Note: the PDK is modified. The flow below ran on IHP SG13G2 with a modified .lib file, in which the cells' delays, pin capacitances and power were randomly rescaled. The results are therefore not those of the original IHP SG13G2. The other PDK files (.lef, .gds, wire RC) are unchanged.

File: config.mk
export PLATFORM = ihp-sg13g2
export DESIGN_NAME = sram_port_ctrl
export DESIGN_NICKNAME = d
export VERILOG_FILES = /design/src/rtl/sram_pkg.sv /design/src/rtl/sram_word_dec.sv /design/src/rtl/sram_port_ctrl.sv
export SDC_FILE = /design/constraint.sdc
export NUM_CORES = 1
export LEC_CHECK = 0
export BUFFER_PORTS_ARGS = -buffer_cell sg13g2_buf_2
export CORE_AREA = 17 17 160 163
export CTS_CLUSTER_DIAMETER = 30
export DETAILED_ROUTE_END_ITERATION = 12
export DIE_AREA = 0 0 177 180
export GPL_TIMING_DRIVEN = 0
export HOLD_SLACK_MARGIN = 0.03
export LIB_FILES = /design/modified/sg13g2_stdcell_typ_1p20V_25C.lib
export PLACE_DENSITY = 0.92
export SETUP_SLACK_MARGIN = 0.05
export SLEW_MARGIN = 20
export SYNTH_ARGS = -nofsm -noshare
export SYNTH_HDL_FRONTEND = slang
export SYNTH_SLANG_ARGS = --single-unit
export TNS_END_PERCENT = 20
File: constraint.sdc
create_clock -name srclkpos -period 1.6 [get_ports srclkpos]
set_clock_uncertainty 0.05 [all_clocks]
set_input_delay 0.24 -clock srclkpos [delete_from_list [all_inputs] [get_ports srclkpos]]
set_output_delay 0.24 -clock srclkpos [all_outputs]
set_load 0.05 [all_outputs]
File: src/rtl/sram_pkg.sv
// Shared widths and enums for the two-port SRAM request controller.
package sram_pkg;

    localparam int DW    = 16;
    localparam int AW    = 5;
    localparam int WORDS = 1 << AW;

    typedef enum logic {
        OP_RD = 1'b0,
        OP_WR = 1'b1
    } op_t;

    typedef enum logic [2:0] {
        IDLE    = 3'd0,
        SETUP   = 3'd1,
        ACCESS  = 3'd2,
        CAPTURE = 3'd3,
        RESP    = 3'd4
    } ctrl_state_t;

endpackage

File: src/rtl/sram_word_dec.sv
// Row address to one-hot word-line decoder; all lines low when i_en is low.
module sram_word_dec
    import sram_pkg::*;
(
    input  logic [AW-1:0]    i_addr,
    input  logic             i_en,
    output logic [WORDS-1:0] o_word
);

    always_comb begin
        o_word = '0;
        if (i_en) begin
            o_word[i_addr] = 1'b1;
        end
    end

endmodule

File: src/rtl/sram_port_ctrl.sv
// One-command-at-a-time request controller for the 32x16 two-port SRAM array.
// state   | meaning
// IDLE    | cmd_ready high, waiting for a command
// SETUP   | word lines, data and enable driven to the array
// ACCESS  | everything held; array acts on the edge ending this cycle
// CAPTURE | enables low, array read data registered
// RESP    | rsp_valid high until rsp_ready
module sram_port_ctrl
    import sram_pkg::*;
(
    input  logic             srclkpos,
    input  logic             rstneg,
    input  logic             cmd_valid,
    output logic             cmd_ready,
    input  logic             cmd_we,
    input  logic [AW-1:0]    cmd_addra,
    input  logic [AW-1:0]    cmd_addrb,
    input  logic [DW-1:0]    cmd_wdata,
    output logic             rsp_valid,
    input  logic             rsp_ready,
    output logic [DW-1:0]    rsp_rdataa,
    output logic [DW-1:0]    rsp_rdatab,
    output logic             wr_done,
    output logic             wr_zero_err,
    output logic [WORDS-1:0] wordA,
    output logic [WORDS-1:0] wordB,
    output logic             ReadEn,
    output logic             WriteEn,
    output logic [DW-1:0]    in,
    input  logic [DW-1:0]    outA,
    input  logic [DW-1:0]    outB
);

    ctrl_state_t      r_state, w_state_nxt;
    op_t              r_op, w_op_sel;
    logic [AW-1:0]    r_addr_a, r_addr_b, w_addr_a_sel, w_addr_b_sel;
    logic [DW-1:0]    r_wdata, w_wdata_sel;
    logic             w_cmd_fire, w_en_nxt, w_wr_done_nxt, w_rsp_valid_nxt;
    logic [WORDS-1:0] w_word_a, w_word_b;
    logic [WORDS-1:0] r_word_a, r_word_b;
    logic             r_read_en, r_write_en, r_wr_done, r_rsp_valid, r_zero_err;
    logic [DW-1:0]    r_in, r_rdata_a, r_rdata_b;

    assign w_cmd_fire = cmd_valid && (r_state == IDLE);

    // Registered array outputs load on the handshake edge, so SETUP sees the new command directly.
    assign w_op_sel     = w_cmd_fire ? op_t'(cmd_we) : r_op;
    assign w_addr_a_sel = (r_state == IDLE) ? cmd_addra : r_addr_a;
    assign w_addr_b_sel = (r_state == IDLE) ? cmd_addrb : r_addr_b;
    assign w_wdata_sel  = (r_state == IDLE) ? cmd_wdata : r_wdata;

    always_ff @(posedge srclkpos or negedge rstneg) begin
        if (!rstneg) begin
            r_state <= IDLE;
        end else begin
            r_state <= w_state_nxt;
        end
    end

    always_comb begin
        w_state_nxt = r_state;
        case (r_state)
            IDLE:    if (cmd_valid) w_state_nxt = SETUP;
            SETUP:   w_state_nxt = ACCESS;
            ACCESS:  w_state_nxt = (r_op == OP_WR) ? IDLE : CAPTURE;
            CAPTURE: w_state_nxt = RESP;
            RESP:    if (rsp_ready) w_state_nxt = IDLE;
            default: w_state_nxt = IDLE;
        endcase
    end

    always_comb begin
        cmd_ready       = (r_state == IDLE);
        w_en_nxt        = (w_state_nxt == SETUP) || (w_state_nxt == ACCESS);
        w_wr_done_nxt   = (r_state == ACCESS) && (r_op == OP_WR);
        w_rsp_valid_nxt = (w_state_nxt == RESP);
    end

    sram_word_dec u_dec_a (
        .i_addr (w_addr_a_sel),
        .i_en   (w_en_nxt),
        .o_word (w_word_a)
    );

    sram_word_dec u_dec_b (
        .i_addr (w_addr_b_sel),
        .i_en   (w_en_nxt),
        .o_word (w_word_b)
    );

    always_ff @(posedge srclkpos or negedge rstneg) begin
        if (!rstneg) begin
            r_op       <= OP_RD;
            r_addr_a   <= '0;
            r_addr_b   <= '0;
            r_wdata    <= '0;
            r_zero_err <= 1'b0;
        end else if (w_cmd_fire) begin
            r_op     <= op_t'(cmd_we);
            r_addr_a <= cmd_addra;
            r_addr_b <= cmd_addrb;
            r_wdata  <= cmd_wdata;
            if (cmd_we && ((cmd_addra == '0) || (cmd_addrb == '0))) begin
                r_zero_err <= 1'b1;
            end
        end
    end

    always_ff @(posedge srclkpos or negedge rstneg) begin
        if (!rstneg) begin
            r_word_a    <= '0;
            r_word_b    <= '0;
            r_read_en   <= 1'b0;
            r_write_en  <= 1'b0;
            r_in        <= '0;
            r_wr_done   <= 1'b0;
            r_rsp_valid <= 1'b0;
            r_rdata_a   <= '0;
            r_rdata_b   <= '0;
        end else begin
            r_word_a    <= w_word_a;
            r_word_b    <= w_word_b;
            r_read_en   <= w_en_nxt && (w_op_sel == OP_RD);
            r_write_en  <= w_en_nxt && (w_op_sel == OP_WR);
            r_in        <= w_en_nxt ? w_wdata_sel : '0;
            r_wr_done   <= w_wr_done_nxt;
            r_rsp_valid <= w_rsp_valid_nxt;
            if (r_state == CAPTURE) begin
                r_rdata_a <= outA;
                r_rdata_b <= outB;
            end
        end
    end

    assign wordA       = r_word_a;
    assign wordB       = r_word_b;
    assign ReadEn      = r_read_en;
    assign WriteEn     = r_write_en;
    assign in          = r_in;
    assign wr_done     = r_wr_done;
    assign wr_zero_err = r_zero_err;
    assign rsp_valid   = r_rsp_valid;
    assign rsp_rdataa  = r_rdata_a;
    assign rsp_rdatab  = r_rdata_b;

endmodule
File: ihp-sg13g2_excerpts/config.mk
# Excerpt of ihp-sg13g2/config.mk
# The design's config.mk overrides what is set with ?=.
export DONT_USE_CELLS += \
sg13g2_lgcp_1 \
sg13g2_sighold \
sg13g2_slgcp_1 \
sg13g2_dfrbp_2
export IO_PLACER_V ?= Metal2
export IO_PLACER_H ?= Metal3
export CORE_MARGIN ?= 17.5
export PLACE_DENSITY ?= 0.65
export MIN_ROUTING_LAYER    ?= Metal2
export MAX_ROUTING_LAYER    ?= Metal5
File: ihp-sg13g2_excerpts/tech.lef
# Excerpt of ihp-sg13g2/lef/sg13g2_tech.lef
LAYER Metal1
  TYPE ROUTING ;
  DIRECTION HORIZONTAL ;
  PITCH 0.42 ;
  WIDTH 0.16 ;
END Metal1
LAYER Metal2
  TYPE ROUTING ;
  DIRECTION VERTICAL ;
  PITCH 0.48 ;
  WIDTH 0.20 ;
END Metal2
LAYER Metal3
  TYPE ROUTING ;
  DIRECTION HORIZONTAL ;
  PITCH 0.42 ;
  WIDTH 0.20 ;
END Metal3
LAYER Metal4
  TYPE ROUTING ;
  DIRECTION VERTICAL ;
  PITCH 0.48 ;
  WIDTH 0.20 ;
END Metal4
LAYER Metal5
  TYPE ROUTING ;
  DIRECTION HORIZONTAL ;
  PITCH 0.42 ;
  WIDTH 0.20 ;
END Metal5
# Excerpt of ihp-sg13g2/lef/sg13g2_stdcell.lef
SITE CoreSite
  CLASS CORE ;
  SIZE 0.48 BY 3.78 ;
END CoreSite
File: ihp-sg13g2_excerpts/setRC.tcl
# Excerpt of ihp-sg13g2/setRC.tcl
# Resistance in kohm and capacitance in pF, per um of wire. Final timing uses extracted values instead.
set_layer_rc -layer Metal2 -resistance 2.53519E-03 -capacitance 1.69121E-04
set_layer_rc -layer Metal3 -resistance 1.54329E-03 -capacitance 1.82832E-04
set_layer_rc -layer Metal4 -resistance 6.31424E-04 -capacitance 1.66454E-04
set_layer_rc -layer Metal5 -resistance 6.84051E-04 -capacitance 8.57431E-05
set_wire_rc -signal -resistance 2.07259E-03 -capacitance 1.73072E-04
set_wire_rc -clock -resistance 2.48603E-03 -capacitance 1.44812E-04
File: ihp-sg13g2_excerpts/modified/cells.lib
/* modified .lib: these are not the original PDK's values */
/* An excerpt, not the whole library; the values are the modified ones that the flow read. Cells:
   for some kinds of gate, the type with the most total area after synthesis of the first run. It
   also covers part of the worst setup path after layout of the first run. Some of that path's arcs
   have their delay table, with only the index points near the path's slews and loads. The other
   tables are samples, cut to their first index points. Everything else is left out. */
/* /design/modified/sg13g2_stdcell_typ_1p20V_25C.lib (modified) */
library (sg13g2_stdcell_typ_1p20V_25C) {
  delay_model : table_lookup;
  capacitive_load_unit (1,pf);
  leakage_power_unit : "1pW";
  time_unit : "1ns";
  voltage_unit : "1V";
  input_threshold_pct_fall : 50;
  input_threshold_pct_rise : 50;
  nom_voltage : 1.2;
  output_threshold_pct_fall : 50;
  output_threshold_pct_rise : 50;
  slew_lower_threshold_pct_fall : 20;
  slew_lower_threshold_pct_rise : 20;
  slew_upper_threshold_pct_fall : 80;
  slew_upper_threshold_pct_rise : 80;
  power_lut_template (POWER_7x7ds1) {
    variable_1 : input_transition_time;
    variable_2 : total_output_net_capacitance;
  }
  lu_table_template (TIMING_DELAY_7x7ds1) {
    variable_1 : input_net_transition;
    variable_2 : total_output_net_capacitance;
  }
  power_lut_template (passive_POWER_7x1ds1) {
    variable_1 : input_transition_time;
  }
  cell (sg13g2_a221oi_1) {
    area : 14.5152;
    cell_leakage_power : 301.505;
    pin (Y) {
      direction : "output";
      function : "!((A1*A2)+(B1*B2)+C1)";
      max_capacitance : 0.3;
      timing () {
        related_pin : "A1";
        timing_sense : negative_unate;
        timing_type : combinational;
        cell_rise (TIMING_DELAY_7x7ds1) {
          index_1 ("0.0186, 0.0966");
          index_2 ("0.001, 0.0234");
          values ( \
            "0.0886357, 0.255101", \
            "0.112164, 0.280374" \
          );
        }
      }
      internal_power () {
        related_pin : "C1";
        rise_power (POWER_7x7ds1) {
          index_1 ("0.0186, 0.0966, 0.174");
          index_2 ("0.001, 0.0234");
          values ( \
            "0.00314908, 0.00341311", \
            "0.00302801, 0.00321117", \
            "0.00314174, 0.00321535" \
          );
        }
      }
    }
    pin (A1) {
      direction : "input";
      capacitance : 0.00305555;
    }
    pin (A2) {
      direction : "input";
      capacitance : 0.00309254;
    }
    pin (B1) {
      direction : "input";
      capacitance : 0.00301227;
    }
    pin (B2) {
      direction : "input";
      capacitance : 0.00311121;
    }
    pin (C1) {
      direction : "input";
      capacitance : 0.00294158;
    }
  }
  cell (sg13g2_and4_1) {
    area : 14.5152;
    cell_leakage_power : 309.894;
    pin (X) {
      direction : "output";
      function : "(A*B*C*D)";
      max_capacitance : 0.3;
      timing () {
        related_pin : "A";
        timing_sense : positive_unate;
        timing_type : combinational;
        cell_rise (TIMING_DELAY_7x7ds1) {
          index_1 ("0.0186, 0.0966, 0.174");
          index_2 ("0.001, 0.0234, 0.039");
          values ( \
            "0.0944399, 0.163219, 0.201041", \
            "0.119404, 0.188753, 0.226507", \
            "0.139793, 0.209903, 0.247909" \
          );
        }
      }
    }
    pin (A) {
      direction : "input";
      capacitance : 0.00236977;
    }
    pin (B) {
      direction : "input";
      capacitance : 0.00249579;
    }
    pin (C) {
      direction : "input";
      capacitance : 0.00249119;
    }
    pin (D) {
      direction : "input";
      capacitance : 0.00249915;
    }
  }
  cell (sg13g2_buf_16) {
    area : 45.36;
    cell_leakage_power : 1814.86;
    pin (X) {
      direction : "output";
      function : "A";
      max_capacitance : 4.8;
      timing () {
        related_pin : "A";
        timing_sense : positive_unate;
        timing_type : combinational;
        cell_rise (TIMING_DELAY_7x7ds1) {
          index_1 ("0.0186, 0.0966");
          index_2 ("0.001, 0.3744");
          values ( \
            "0.044216, 0.102654", \
            "0.0739519, 0.133333" \
          );
        }
      }
    }
    pin (A) {
      direction : "input";
      capacitance : 0.0254044;
    }
  }
  cell (sg13g2_buf_2) {
    area : 9.072;
    pin (X) {
      direction : "output";
      function : "A";
      max_capacitance : 0.6;
      timing () {
        related_pin : "A";
        timing_sense : positive_unate;
        timing_type : combinational;
        cell_rise (TIMING_DELAY_7x7ds1) {
          index_1 ("0.0186, 0.0966, 0.174");
          index_2 ("0.001, 0.0468");
          values ( \
            "0.044294, 0.0996996", \
            "0.0738716, 0.130131", \
            "0.0930091, 0.150439" \
          );
        }
        cell_fall (TIMING_DELAY_7x7ds1) {
          index_1 ("0.0186, 0.0966");
          index_2 ("0.001, 0.0468, 0.078");
          values ( \
            "0.0482277, 0.0968287, 0.124588", \
            "0.0768897, 0.126518, 0.154344" \
          );
        }
      }
    }
    pin (A) {
      direction : "input";
      capacitance : 0.0039027;
    }
  }
  cell (sg13g2_dfrbpq_1) {
    area : 48.9888;
    cell_leakage_power : 1240.55;
    pin (Q) {
      direction : "output";
      function : "IQ";
      max_capacitance : 0.3;
      timing () {
        related_pin : "CLK";
        timing_sense : non_unate;
        timing_type : rising_edge;
        cell_fall (TIMING_DELAY_7x7ds1) {
          index_1 ("0.0186, 0.0966");
          index_2 ("0.001, 0.0234, 0.039");
          values ( \
            "0.131142, 0.17775, 0.207171", \
            "0.16311, 0.209825, 0.239363" \
          );
        }
      }
    }
    pin (CLK) {
      direction : "input";
      capacitance : 0.00360058;
      internal_power () {
        rise_power (passive_POWER_7x1ds1) {
          index_1 ("0.0186, 0.0966, 0.174");
          values ( \
            "0.00684902, 0.00660951, 0.00662588" \
          );
        }
      }
    }
    pin (D) {
      direction : "input";
      capacitance : 0.00184551;
    }
    pin (RESET_B) {
      direction : "input";
      capacitance : 0.00661266;
    }
    ff (IQ,IQN) {
      clear : "RESET_B'";
      clocked_on : "CLK";
      next_state : "D";
    }
  }
  cell (sg13g2_inv_1) {
    area : 5.4432;
    cell_leakage_power : 141.127;
    pin (Y) {
      direction : "output";
      function : "!(A)";
      max_capacitance : 0.3;
    }
    pin (A) {
      direction : "input";
      capacitance : 0.00358431;
    }
  }
  cell (sg13g2_inv_8) {
    area : 18.144;
    pin (Y) {
      direction : "output";
      function : "!(A)";
      max_capacitance : 2.4;
      timing () {
        related_pin : "A";
        timing_sense : negative_unate;
        timing_type : combinational;
        cell_rise (TIMING_DELAY_7x7ds1) {
          index_1 ("0.0186, 0.0966, 0.174");
          index_2 ("0.001, 0.1872, 0.312");
          values ( \
            "0.0161684, 0.0837816, 0.126799", \
            "0.0297491, 0.125745, 0.170503", \
            "0.0362373, 0.159056, 0.209013" \
          );
        }
      }
    }
    pin (A) {
      direction : "input";
      capacitance : 0.0280634;
    }
  }
  cell (sg13g2_mux2_1) {
    area : 18.144;
    cell_leakage_power : 352.265;
    pin (X) {
      direction : "output";
      function : "(!S*A0)+(S*A1)";
      max_capacitance : 0.3;
      timing () {
        related_pin : "A0";
        timing_sense : positive_unate;
        timing_type : combinational;
        cell_rise (TIMING_DELAY_7x7ds1) {
          index_1 ("0.0186, 0.0966, 0.174");
          index_2 ("0.001, 0.0234");
          values ( \
            "0.0816506, 0.154637", \
            "0.118354, 0.191684", \
            "0.14333, 0.217583" \
          );
        }
      }
      internal_power () {
        related_pin : "S";
        rise_power (POWER_7x7ds1) {
          index_1 ("0.0186, 0.0966, 0.174");
          index_2 ("0.001, 0.0234");
          values ( \
            "0.00798756, 0.00832249", \
            "0.00790718, 0.00822512", \
            "0.00787972, 0.00813536" \
          );
        }
      }
    }
    pin (A0) {
      direction : "input";
      capacitance : 0.00380935;
    }
    pin (A1) {
      direction : "input";
      capacitance : 0.00395192;
    }
    pin (S) {
      direction : "input";
      capacitance : 0.00691892;
    }
  }
  cell (sg13g2_nand3_1) {
    area : 9.072;
    cell_leakage_power : 212.731;
    pin (Y) {
      direction : "output";
      function : "!(A*B*C)";
      max_capacitance : 0.3;
      timing () {
        related_pin : "A";
        timing_sense : negative_unate;
        timing_type : combinational;
        cell_rise (TIMING_DELAY_7x7ds1) {
          index_1 ("0.0186, 0.0966");
          index_2 ("0.001, 0.0234");
          values ( \
            "0.0194701, 0.0679343", \
            "0.0374636, 0.1006" \
          );
        }
      }
    }
    pin (A) {
      direction : "input";
      capacitance : 0.00293737;
    }
    pin (B) {
      direction : "input";
      capacitance : 0.00306968;
    }
    pin (C) {
      direction : "input";
      capacitance : 0.00303875;
    }
  }
  cell (sg13g2_nor2b_1) {
    area : 9.072;
    cell_leakage_power : 211.018;
    pin (Y) {
      direction : "output";
      function : "!(A+!B_N)";
      max_capacitance : 0.3;
      timing () {
        related_pin : "A";
        timing_sense : negative_unate;
        timing_type : combinational;
        cell_rise (TIMING_DELAY_7x7ds1) {
          index_1 ("0.0186, 0.0966, 0.174");
          index_2 ("0.001, 0.0234");
          values ( \
            "0.0374413, 0.178173", \
            "0.0617493, 0.215562", \
            "0.0748533, 0.25101" \
          );
        }
      }
    }
    pin (A) {
      direction : "input";
      capacitance : 0.00426828;
    }
    pin (B_N) {
      direction : "input";
      capacitance : 0.00330826;
    }
  }
  cell (sg13g2_o21ai_1) {
    area : 9.072;
    cell_leakage_power : 288.739;
    pin (Y) {
      direction : "output";
      function : "!((A1+A2)*B1)";
      max_capacitance : 0.3;
      timing () {
        related_pin : "A1";
        timing_sense : negative_unate;
        timing_type : combinational;
        cell_rise (TIMING_DELAY_7x7ds1) {
          index_1 ("0.0186, 0.0966, 0.174");
          index_2 ("0.001, 0.0234, 0.039");
          values ( \
            "0.0581521, 0.194555, 0.287956", \
            "0.082953, 0.222748, 0.316395", \
            "0.0990791, 0.246876, 0.340865" \
          );
        }
      }
    }
    pin (A1) {
      direction : "input";
      capacitance : 0.00458531;
    }
    pin (A2) {
      direction : "input";
      capacitance : 0.00454322;
    }
    pin (B1) {
      direction : "input";
      capacitance : 0.0043651;
    }
  }
  cell (sg13g2_or2_1) {
    area : 9.072;
    cell_leakage_power : 166.598;
    pin (X) {
      direction : "output";
      function : "(A+B)";
      max_capacitance : 0.3;
    }
    pin (A) {
      direction : "input";
      capacitance : 0.00308594;
    }
    pin (B) {
      direction : "input";
      capacitance : 0.0028714;
    }
  }
  cell (sg13g2_or3_1) {
    area : 12.7008;
    pin (X) {
      direction : "output";
      function : "(A+B+C)";
      max_capacitance : 0.3;
      timing () {
        related_pin : "B";
        timing_sense : positive_unate;
        timing_type : combinational;
        cell_fall (TIMING_DELAY_7x7ds1) {
          index_1 ("0.0186, 0.0966, 0.174");
          index_2 ("0.001, 0.0234");
          values ( \
            "0.0999235, 0.158413", \
            "0.121892, 0.180591", \
            "0.138192, 0.198125" \
          );
        }
      }
    }
    pin (A) {
      direction : "input";
      capacitance : 0.00324279;
    }
    pin (B) {
      direction : "input";
      capacitance : 0.00315954;
    }
    pin (C) {
      direction : "input";
      capacitance : 0.00300385;
    }
  }
}
# results with the modified .lib
; Yosys cells after proc, flatten, opt, wreduce, memory -nomap -nowiden
; Index checks and enable logic that the tools add are counted.
[totals]
regBits = 147
in_bits = 63
[op_classes]
n_bitwise = 1
n_mux = 15
n_lt_le_gt_ge = 4
eq_ne = 7
n_reduce_logical = 13
[ops]
columns = cell, n
row1 = 32-bit two-way mux, 2
row2 = 16-bit two-way mux, 2
row3 = 3-bit one-hot mux with 5 select lines, 1
row4 = 5-bit by 6-bit less-than comparator with 1-bit output (second input constant), 2
row5 = 1-bit demux with 5-bit select, 2
row6 = 5-bit by 1-bit greater-or-equal comparator with 1-bit output (second input constant), 2
row7 = 5-bit logical NOT, 2
row8 = 5-bit two-way mux, 2
row9 = 3-bit by 2-bit == test with 1-bit output (second input constant), 3
row10 = 1-bit logical AND, 7
row11 = 3-bit by 1-bit == test with 1-bit output (second input constant), 2
row12 = 3-bit == test (second input constant), 2
row13 = 3-bit two-way mux, 2
row14 = 3-bit logical NOT, 1
row15 = 1-bit two-way mux, 3
row16 = 1-bit logical OR, 2
row17 = 2-bit two-way mux, 1
row18 = 2-bit AND reduction, 1
row19 = 1-bit NOT, 1

; Logic depth before layout (Yosys ltp)
; Gate-level depths: netlist of the first run.
[logic_depth]
word_depth = 7
ltp_mapped = 8
depth_no_buf = 4

; Modules after synthesis
; From an unflattened synthesis of the first run, not the netlist that was laid out.
[hier_totals]
cells_unflattened = 412
area_unflattened_um2 = 10545.3
[modules_own_cells]
columns = mod, n_inst, seq_area_each_um2, area_per_inst_um2, cells_each
row1 = sram_port_ctrl, 1, 7152.4, 9315.1, 308
row2 = sram_word_dec, 2, 0.0, 615.1, 52

; Worst setup path after synthesis of the first run
; Ideal clock, no wire load.
[synth_path]
path_kind = flip-flop to output port
from = reg rsp_valid (netlist name)
to = out cmd_ready
t_arrival_ns = 0.758
stages_incl_launch_ff = 6
path_buffers = 3
path_slack_ns = 0.552
path_cell_list = dfrbpq_1 or3_1 buf_4 inv_8 buf_16 buf_2
[synth_lines]
columns = item, line
row1 = end: declaration, sram_port_ctrl.sv:14  ; output logic cmd_ready,

; Worst setup path in the final report of the first run
[layout_path]
from = reg r_state[1]
to = out cmd_ready
[layout_between]
elab_chain_len = 1
[layout_rtl]
columns = item, line
row1 = start: declaration, sram_port_ctrl.sv:34  ; ctrl_state_t r_state, w_state_nxt;
row2 = start signal: assignment, sram_port_ctrl.sv:56  ; r_state <= w_state_nxt;
row3 = 3-bit logical NOT, sram_port_ctrl.sv:73  ; cmd_ready = (r_state == IDLE);
; Every way passes these cells.

; Use of the excerpt's cells after synthesis of the first run
[synth_cell_usage]
columns = lib_cell, n, area_um2
row1 = dfrbpq_1, 146, 7152.4
row2 = mux2_1, 61, 1106.8
row3 = a221oi_1, 30, 435.5
row4 = nand3_1, 36, 326.6
row5 = buf_16, 5, 226.8
row6 = buf_2, 17, 154.2
row7 = nor2b_1, 16, 145.2
row8 = inv_1, 8, 43.5
row9 = inv_8, 1, 18.1
row10 = o21ai_1, 2, 18.1
row11 = or2_1, 2, 18.1
row12 = and4_1, 1, 14.5
row13 = or3_1, 1, 12.7
row14 = other types (17), 169, 1667.3
row15 = all cells, 495, 11339.9

; Worst setup path after layout of the first run, arc by arc
; With extracted wires. A load is pins plus wire; the timer also models wire resistance, so a delay can differ from the table's value at that load.
[layout_path_start]
path_kind = flip-flop to output port
launch_clk_at_ns = 0.3297
[layout_path_arcs]
columns = lib_cell, arc, edges, wire_delay_in_ns, input_transition_ns, load_pF, arc_delay_ns
row1 = dfrbpq_1, CLK -> Q, rise -> fall, 0.0000, 0.0199, 0.0151, 0.1608
row2 = buf_8, A -> X, fall -> fall, 0.0002, 0.0462, 0.0156, 0.0642
row3 = buf_2, A -> X, fall -> fall, 0.0002, 0.0176, 0.0428, 0.0918
row4 = or3_1, B -> X, fall -> fall, 0.0005, 0.0614, 0.0077, 0.1296
row5 = buf_4, A -> X, fall -> fall, 0.0001, 0.0377, 0.0622, 0.0898
row6 = inv_8, A -> Y, fall -> rise, 0.0006, 0.0486, 0.0412, 0.0382
row7 = buf_16, A -> X, rise -> rise, 0.0002, 0.0320, 0.0292, 0.0537
row8 = buf_8, A -> X, rise -> rise, 0.0002, 0.0171, 0.1017, 0.0738
row9 = buf_2, A -> X, rise -> rise, 0.0013, 0.0491, 0.0218, 0.0810
row10 = buf_4, A -> X, rise -> rise, 0.0004, 0.0433, 0.0545, 0.1005
[layout_path_end]
t_arrival_ns = 1.2178
required_time_ns = 1.3100
path_slack_ns = 0.0922

# results with the modified .lib
==> results of run 1 <==
final cells by class:
type,instances,area share (%)
clock buffers,63,10.44
repair buffers,271,16.96
plain buffers,42,4.426
inverters,9,0.3949
multi-input cells,298,21.99
flip-flops and latches,146,45.79
synthesized netlist by cell type, drive strengths merged:
master,count
a21o,3
a21oi,47
a221oi,30
a22oi,3
and4,1
buf,42
dfrbpq,146
inv,9
mux2,61
nand2,44
nand2b,2
nand3,36
nand3b,2
nand4,28
nor2,12
nor2b,17
nor3,3
nor4,4
o21ai,2
or2,2
or3,1
worst max path at each step:
| stage | startpoint | end | slack [ps] | cells after the start |
|---|---|---|---|---|
| after floorplan | rsp_valid | cmd_ready | 550 | 5 |
| after global placement | rstneg | r_wdata[8] | -470 | 1 |
| after detailed placement | r_state[1] | wordA[16] | -50 | 11 |
| after CTS | r_state[1] | wordA[20] | 60 | 10 |
| after global routing | r_state[1] | cmd_ready | 20 | 9 |
| final | r_state[1] | cmd_ready | 90 | 9 |
sequential cells by signal, indices dropped and copies added, names as in the netlist, 2 cells and up:
signal,count
rsp_rdatab,16
wordA,32
r_wdata,16
in,16
r_state,2
rsp_rdataa,16
r_addr_b,5
r_addr_a,5
wordB,32
routing by layer:
layer	share of wire [%]	vias to the layer above	global-route usage [%]
Metal1	-	2591	-
Metal5	0.42	-	0
Metal2	52	2627	31.51
Metal4	7.1	8	0.4274
Metal3	40	363	17.52
where the power goes:
| group | internal (mW) | switching (mW) |
|---|---|---|
| logic | 1.77 | 3.24 |
| registers | 3.98 | 0.526 |
| clock network | 2.86 | 1.69 |
worst max-delay path: cells and delay by family (launching register included):
family	cells	cell delay, ps
buffers and inverters	8	580
DFF	1	160
and+or+nand+nor	1	130
metrics by stage:
| stage | hold slack [ps] | TNS (ps) | setup slack, ps | cell area, um^2 | total power, mW |
|---|---|---|---|---|---|
| after floorplan | 180.9 | 0 | 551.7 | 11340 | 7.723 |
| after global placement | 189.8 | -60970 | -470.4 | 12900 | 8.904 |
| after detailed placement | 192.4 | -172.3 | -52.59 | 13340 | 9.302 |
| after CTS | 30.61 | 0 | 56.80 | 15500 | 14.02 |
| after global routing | 18.67 | 0 | 21.38 | 15620 | 14.66 |
| final | 43.68 | 0 | 92.25 | 15620 | 14.06 |
timing repair:
item | CTS | global route
hold endpoints to repair | 31 | 6
hold buffers | 31 | 7
gates resized for setup | 5 | 1
setup endpoints to repair | 24 | 10
cells by family (layout without fill, tap and decap cells):
| family | Yosys count | in the layout | share of synthesized area [%] |
|---|---|---|---|
| and+or+nand+nor | 152 | 152 | 12.14 |
| DFF | 146 | 146 | 63.07 |
| buffers and inverters | 51 | 385 | 6.640 |
| muxes | 61 | 61 | 9.760 |
| AOI/OAI and AO/OA | 85 | 85 | 8.383 |
==> out/summary.txt, run 1 <==
Final wirelength: 29.16 mm
Slew @ Worst Pin: 312.4 ps
Crit Path Class: flip-flop to primary output
Post-Syn Nets: 558
Vias per Instance: 6.742
VDD IR-drop max: 13540 uV
Synth top area share: 63.07%
Failing checks: fanout limit
CTS clock-pin slew for the worst setup and hold paths: 20 ps
Register area: 7152 um^2
Largest net degree at the start of global routing: 17
Slew Viols, Final: 0
Largest cells by area after synthesis: dfrbpq_1 (63%), mux2_1 (9.8%), a221oi_1 (3.8%)
Sequential element share of the synthesized area: 63.07%
DIE WIDTH: 177 um
Footprint of the multi-input gates: 3435 um^2
P&R area growth vs syn: 37.74%
Status: finished with violations
Max-cap viol count: 0
Later-pin clock latency in the skew report: 340 ps
Reg2reg end: wordB[13]
R2r worst-path depth: 10
Gpl congestion: 0.5207
Post-route insts no fill: 829
Filler cells: 749
Routed vias: 5589
Vias in the first global route: 5648
Critical path's slowest cell: dfrbpq_1
Most common cell after layout, fill and taps aside: buf_2
PortBufs: 172
CORE AREA: 20480 um^2
Row cnt: 38
DR WL Metal4: 2.083 mm
CP Cell Sequence: buf_8 -> buf_2 -> or3_1 -> buf_4 -> inv_8 -> buf_16 -> buf_8 -> buf_2 -> buf_4
Final Util: 76.28%
Ant. Diodes: 0
Critical path fanouts, max: 8
Netlist Area Pre-Place: 11340 um^2
Initial antenna violation count: 0
P_leak: 907.7 nW
Mapped Cells: 495
Hold Path Class: primary input to flip-flop
Routed Antenna Nets: 0
Setup slack, reg-to-reg: 130 ps
Die area: 31860 um^2
Post-DP HPWL: 19.92 mm
Post-route minimum period: 1508 ps
Drt pass-1 iters: 5
Post-CTS setup buffer count: 0
Clock Root Buffer: buf_8
Avg Cell Area, Syn: 22.91 um^2
Synth Warn #: 1
Metal2 Routed Length: 15.26 mm
Nature of the critical path startpoint: flip-flop
H-tree levels: 5
Placed insts: 728
CP arrival: 1220 ps
Number of CTS-inserted buffers: 49
Tapcells: 0
DR WL/cell: 35.18 um
Setup Viol. Count Final: 0
Starting Density: 55.38%
Commonest cells after routing, fill and taps aside: buf_2 (204), dfrbpq_1 (146), buf_1 (64)
Hold Crit Start: outB[7]
Share of layout cells above drive strength 1: 33.90%
Die Span Y: 180 um
Critical path required time: 1310 ps
Final Cycle Share: 94.23%
First-pass GRT wire length: 43.66 mm
Grt total ovfl: 0
Worst hold endpoint: rsp_rdatab[7]
Highest Clock Rate: 0.6632 GHz
Crit-path max cell delay: 160 ps
DRT iter0 DRCs: 416
Power Density: 900.2 nW/um^2
Max-fanout violation count: 1
Fin nets: 880
CTS tree: built
Worst hold path stage count: 2
FF+latch count, synth: 146
Clock Sinks: 146
IO Pins: 181
Total GRT Usage: 12.00%
RR Startpoint: r_state[1]
Post-synthesis cell type count: 30
Max-slew headroom: 87.54%
Setup crit end kind: primary output
RSZ-0062 raised after global routing: yes
Max clock buf depth: 3
Final Hold Fails: 0
Most area-hungry cell type in the Yosys netlist: dfrbpq_1
Metal3 wire length: 11.70 mm
DRC errors left: 0
Note: power is estimated with default switching activity, not from simulation.
==> inputs of run 2 (changes only) <==
--- a/config.mk
+++ b/config.mk
@@ -5,15 +5,14 @@
 export SDC_FILE = /design/constraint.sdc
 export NUM_CORES = 1
 export LEC_CHECK = 0
-export BUFFER_PORTS_ARGS = -buffer_cell sg13g2_buf_2
-export CORE_AREA = 17 17 160 163
+export CORE_AREA = 17 17 187 190
 export CTS_CLUSTER_DIAMETER = 30
 export DETAILED_ROUTE_END_ITERATION = 12
-export DIE_AREA = 0 0 177 180
+export DIE_AREA = 0 0 204 207
+export DONT_BUFFER_PORTS = 1
 export GPL_TIMING_DRIVEN = 0
-export HOLD_SLACK_MARGIN = 0.03
 export LIB_FILES = /design/modified/sg13g2_stdcell_typ_1p20V_25C.lib
-export PLACE_DENSITY = 0.92
+export PLACE_DENSITY = 0.62
 export SETUP_SLACK_MARGIN = 0.05
 export SLEW_MARGIN = 20
 export SYNTH_ARGS = -nofsm -noshare
# results with the modified .lib
==> out/summary.txt, run 2 (synthesis results as in run 1) <==
CTS clock-pin slew for the worst setup and hold paths: 20 ps
CORE AREA: 28820 um^2
Post-DP HPWL: 17.85 mm
Initial antenna violation count: 0
DR WL Metal4: 406 um
Highest Clock Rate: 0.6817 GHz
Total GRT Usage: 8.202%
Setup crit end kind: primary output
Gpl congestion: 0.5232
P_leak: 2204 nW
Nature of the critical path startpoint: flip-flop
Grt total ovfl: 0
Switching Fraction: 38.54%
Ant. Diodes: 0
P_int: 8.301 mW
RSZ-0062 raised after global routing: no
Vias in the first global route: 4852
Max clock buf depth: 3
Row cnt: 45
Number of CTS-inserted buffers: 49
VDD IR-drop max: 14040 uV
Filler cells: 1499
Gate power share: 24.4%
Later-pin clock latency in the skew report: 340 ps
Max-fanout violation count: 1
Footprint of the multi-input gates: 3435 um^2
Power Density: 948.0 nW/um^2
Clock Root Buffer: buf_8
Most common cell after layout, fill and taps aside: dfrbpq_1
Tapcells: 0
CTS tree: built
Routed Antenna Nets: 0
Die Span Y: 207 um
Vias per Instance: 6.998
DIE WIDTH: 204 um
Status: finished with violations
Post-route minimum period: 1467 ps
Hold slack: -44.65 ps
Largest net degree at the start of global routing: 135
Failing checks: hold timing, fanout limit
Clock share of power: 33.7%
DR WL/cell: 39.78 um
Max-cap viol count: 0
Max-slew headroom: 86.71%
Routed vias: 4577
Post-layout total power: 13.51 mW
Commonest cells after routing, fill and taps aside: dfrbpq_1 (145), mux2_1 (61), dlygate4sd3_1 (59)
Slew @ Worst Pin: 333.2 ps
Starting Density: 39.35%
P&R area growth vs syn: 25.68%
Slew Viols, Final: 0
Net Switching: 5.208 mW
Final Hold Fails: 119
PortBufs: 0
DRT iter0 DRCs: 281
Share of layout cells above drive strength 1: 16.97%
Metal3 wire length: 12.17 mm
Critical path fanouts, max: 8
Crit Path Class: flip-flop to primary output
Post-route insts no fill: 654
Sequential power share: 41.9%
CP arrival: 1180 ps
Placed insts: 530
Drt pass-1 iters: 4
Die area: 42230 um^2
Clock Sinks: 146
Final Cycle Share: 91.69%
H-tree levels: 5
Metal2 Routed Length: 13.39 mm
Setup Viol. Count Final: 0
DRC errors left: 0
Critical path required time: 1310 ps
First-pass GRT wire length: 38.16 mm
Hold Path Class: primary input to asynchronous set/reset pin
IO Pins: 181
Register area: 7154 um^2
Final wirelength: 26.02 mm
Fin nets: 705
-- run 2: cell types whose count changed in the layout (fill, tap and decap cells not counted), sizes merged --
cell / before / now
dlygate4sd3: 38 / 59
buf: 338 / 142
-- run 2: cell type report --
cell class	count	share of cell area, %
Inverter	9	0.4328
Multi-Input combinational cell	298	24.10
Clock buffer	63	11.44
Buffer	42	4.889
Timing Repair Buffer	96	8.937
Sequential cell	146	50.20
-- run 2: path summary, 6_finish.rpt --
path                             from   endpoint  slack [ps]  depth (start not counted)
max                        r_state[1]  cmd_ready         130                          9
min                            rstneg  wordB[25]         -40                          0
min in group srclkpos       cmd_valid     ReadEn          40                          2
min reg2reg                r_wdata[0]      in[0]         200                          2
max in group asynchronous      rstneg  wordB[15]         980                          2
max reg2reg                r_state[1]  wordA[20]         210                         10
-- run 2: critical path, stage by stage, from the launching register on --
cell      delay [ps]
dfrbpq_1         160
buf_8             60
buf_4             70
or3_1            120
buf_4             90
inv_8             40
buf_16            50
buf_8             70
buf_4             90
buf_8             80
-- run 2: metrics by stage --
stage | hold slack, ps | util [%] | setup TNS (ps) | worst slack [ps] | instance area [um^2]
after CTS | 20.22 | 49.38 | 0 | 72.46 | 14230
after global routing | 15.13 | 49.45 | 0 | 61.64 | 14250
after floorplan | 180.9 | - | 0 | 551.7 | 11340
after global placement | 191.3 | 39.35 | 0 | 401.9 | 11340
after detailed placement | 191.3 | 40.23 | -870.0 | -78.59 | 11590
final | -44.65 | 49.45 | 0 | 133.0 | 14250
-- run 2: repair_timing --
item / in CTS / in global routing
setup buffers: 0 / 0
endpoints found under the setup margin: 31 / 1
gates cloned: 0 / 0
gates resized for setup: 10 / 1
hold buffers: 59 / 0
endpoints found under the hold margin: 85 / 0
-- run 2: routing by layer --
metal | vias to the layer above | GRT usage [%] | share of wire [%]
Metal1 | 2225 | - | -
Metal2 | 2267 | 19.71 | 51
Metal3 | 81 | 13.59 | 47
Metal4 | 4 | 0.1500 | 1.6
Metal5 | - | 0.06596 | 0.22
-- run 2: power by group through the flow --
stage / clock, mW / combinational [mW] / sequential, mW
3_5_place_dp: 0 / 3.09 / 5.68
4_1_cts: 4.59 / 3.27 / 5.67
2_1_floorplan: 0 / 2.27 / 5.45
5_1_grt: 4.77 / 3.57 / 5.76
6_report: 4.55 / 3.30 / 5.66
3_3_place_gp: 0 / 2.81 / 5.67
==> inputs of run 3 (changes only) <==
--- a/config.mk
+++ b/config.mk
@@ -13,6 +13,7 @@
 export GPL_TIMING_DRIVEN = 0
 export LIB_FILES = /design/modified/sg13g2_stdcell_typ_1p20V_25C.lib
 export PLACE_DENSITY = 0.62
+export REMOVE_ABC_BUFFERS = 1
 export SETUP_SLACK_MARGIN = 0.05
 export SLEW_MARGIN = 20
 export SYNTH_ARGS = -nofsm -noshare
# results with the modified .lib
==> out/summary.txt, run 3 (synthesis results as in run 1) <==
PortBufs: 0
DR WL/cell: 41.74 um
Fin nets: 681
Highest Clock Rate: 0.6803 GHz
Later-pin clock latency in the skew report: 340 ps
CP arrival: 1180 ps
Share of layout cells above drive strength 1: 12.54%
Slew @ Worst Pin: 384.2 ps
Die Span Y: 207 um
Worst Path Buf+Inv: 5
Routed vias: 4696
Failing checks: hold timing, fanout limit
Crit-path max cell delay: 270 ps
CORE AREA: 28820 um^2
VDD IR-drop max: 11360 uV
Final Util: 47.64%
Post-route minimum period: 1470 ps
Gpl congestion: 0.5410
RSZ-0062 raised after global routing: yes
Vias in the first global route: 4855
Setup Viol. Count Final: 0
Max-slew headroom: 84.68%
Most common cell after layout, fill and taps aside: dfrbpq_1
Most used cell, CP: buf_4
Drt pass-1 iters: 4
Placed inst area: 11000 um^2
Total GRT Usage: 8.299%
Max clock buf depth: 3
Nature of the critical path startpoint: flip-flop
Routed Antenna Nets: 0
Vias per Instance: 7.454
P&R area growth vs syn: 21.07%
Switching Fraction: 39.10%
CTS tree: built
Hold slack: -37.63 ps
Net Switching: 5.013 mW
DRT iter0 DRCs: 471
Sequential power share: 44.3%
Final wirelength: 26.30 mm
Delay-heaviest family, CP: buffers and inverters
P_int: 7.805 mW
Max-cap viol count: 0
CTS clock-pin slew for the worst setup and hold paths: 20 ps
H-tree levels: 5
Grt total ovfl: 0
Tapcells: 0
IO Pins: 181
Post-DP HPWL: 17.84 mm
Max-fanout violation count: 1
Setup crit end kind: primary output
Row cnt: 45
DIE WIDTH: 204 um
Clock Root Buffer: buf_8
CP Cell Sequence: or3_1 -> buf_2 -> buf_4 -> buf_4 -> inv_8 -> buf_4
P_leak: 2268 nW
Number of CTS-inserted buffers: 49
Final Hold Fails: 21
Critical path required time: 1310 ps
Slew Viols, Final: 0
Initial antenna violation count: 0
Clock Sinks: 146
Final Cycle Share: 91.87%
Crit Path Class: flip-flop to primary output
Starting Density: 39.35%
Die area: 42230 um^2
Hold Path Class: primary input to asynchronous set/reset pin
Critical path fanouts, max: 8
Largest net degree at the start of global routing: 136
DRC errors left: 0
Status: finished with violations
Critical path's slowest cell: dfrbpq_2
Finished Cell Area: 13730 um^2
Power Density: 933.8 nW/um^2
Commonest cells after routing, fill and taps aside: dfrbpq_1 (145), dlygate4sd3_1 (65), mux2_1 (61)
Gate power share: 20.2%
First-pass GRT wire length: 38.87 mm
Clock share of power: 35.5%
Ant. Diodes: 0
run 3: metal layers:
layer | wire (um) | vias up | track usage (%)
Metal2 | 12750 | 2289 | 19.76
Metal5 | 145 | - | 0
Metal3 | 12250 | 211 | 13.55
Metal1 | - | 2178 | -
Metal4 | 1151 | 18 | 0.6963
run 3: final cells by class:
class	instances	area (um^2)
fillers	1521	15090
flip-flops and latches	146	7154
multi-input cells	298	3435
clock buffers	63	1631
repair buffers	114	1448
inverters	9	61.69
run 3: power by group through the flow:
stage	sequential, mW	combinational, mW	clock, mW
CTS	5.68	2.56	4.60
global route	5.76	2.84	4.79
detailed placement	5.69	2.40	0
floorplan	5.48	1.58	0
global placement	5.70	1.99	0
finish	5.68	2.59	4.55
run 3: worst register-to-register path: cells and delay by family (launching register included):
family	cells	stage delay, ps
AO/OA/AOI/OAI	1	70
buffers and inverters	7	820
flip-flops	1	160
AND/OR/NAND/NOR	2	240
run 3: stage by stage:
step                worst slack (ps)  instances  TNS [ps]  power, mW
global placement              -598.3        453    -35460      7.692
floorplan                     -319.1        453    -10330      7.062
finish                         130.1        630         0      12.82
detailed placement            -335.7        501    -12270      8.094
global route                   23.00        630         0      13.39
CTS                            58.22        628         0      12.84
run 3: timing repair:
item	4_1_cts	5_1_grt
pin swaps	0	1
setup buffers	0	1
endpoints found under the setup margin	77	3
hold buffers	65	0
resized for setup	9	3
endpoints found under the hold margin	112	0
run 3: path summary, 6_finish.rpt:
check	start	endpoint	slack (ps)	cells after the start
max	rsp_valid	cmd_ready	130	6
max reg2reg	r_state[0]	wordB[26]	160	10
min reg2reg	r_wdata[10]	in[10]	200	2
min	rstneg	in[0]	-40	0
max in group asynchronous	rstneg	r_wdata[5]	940	2
min in group srclkpos	cmd_addrb[0]	wordB[10]	30	3
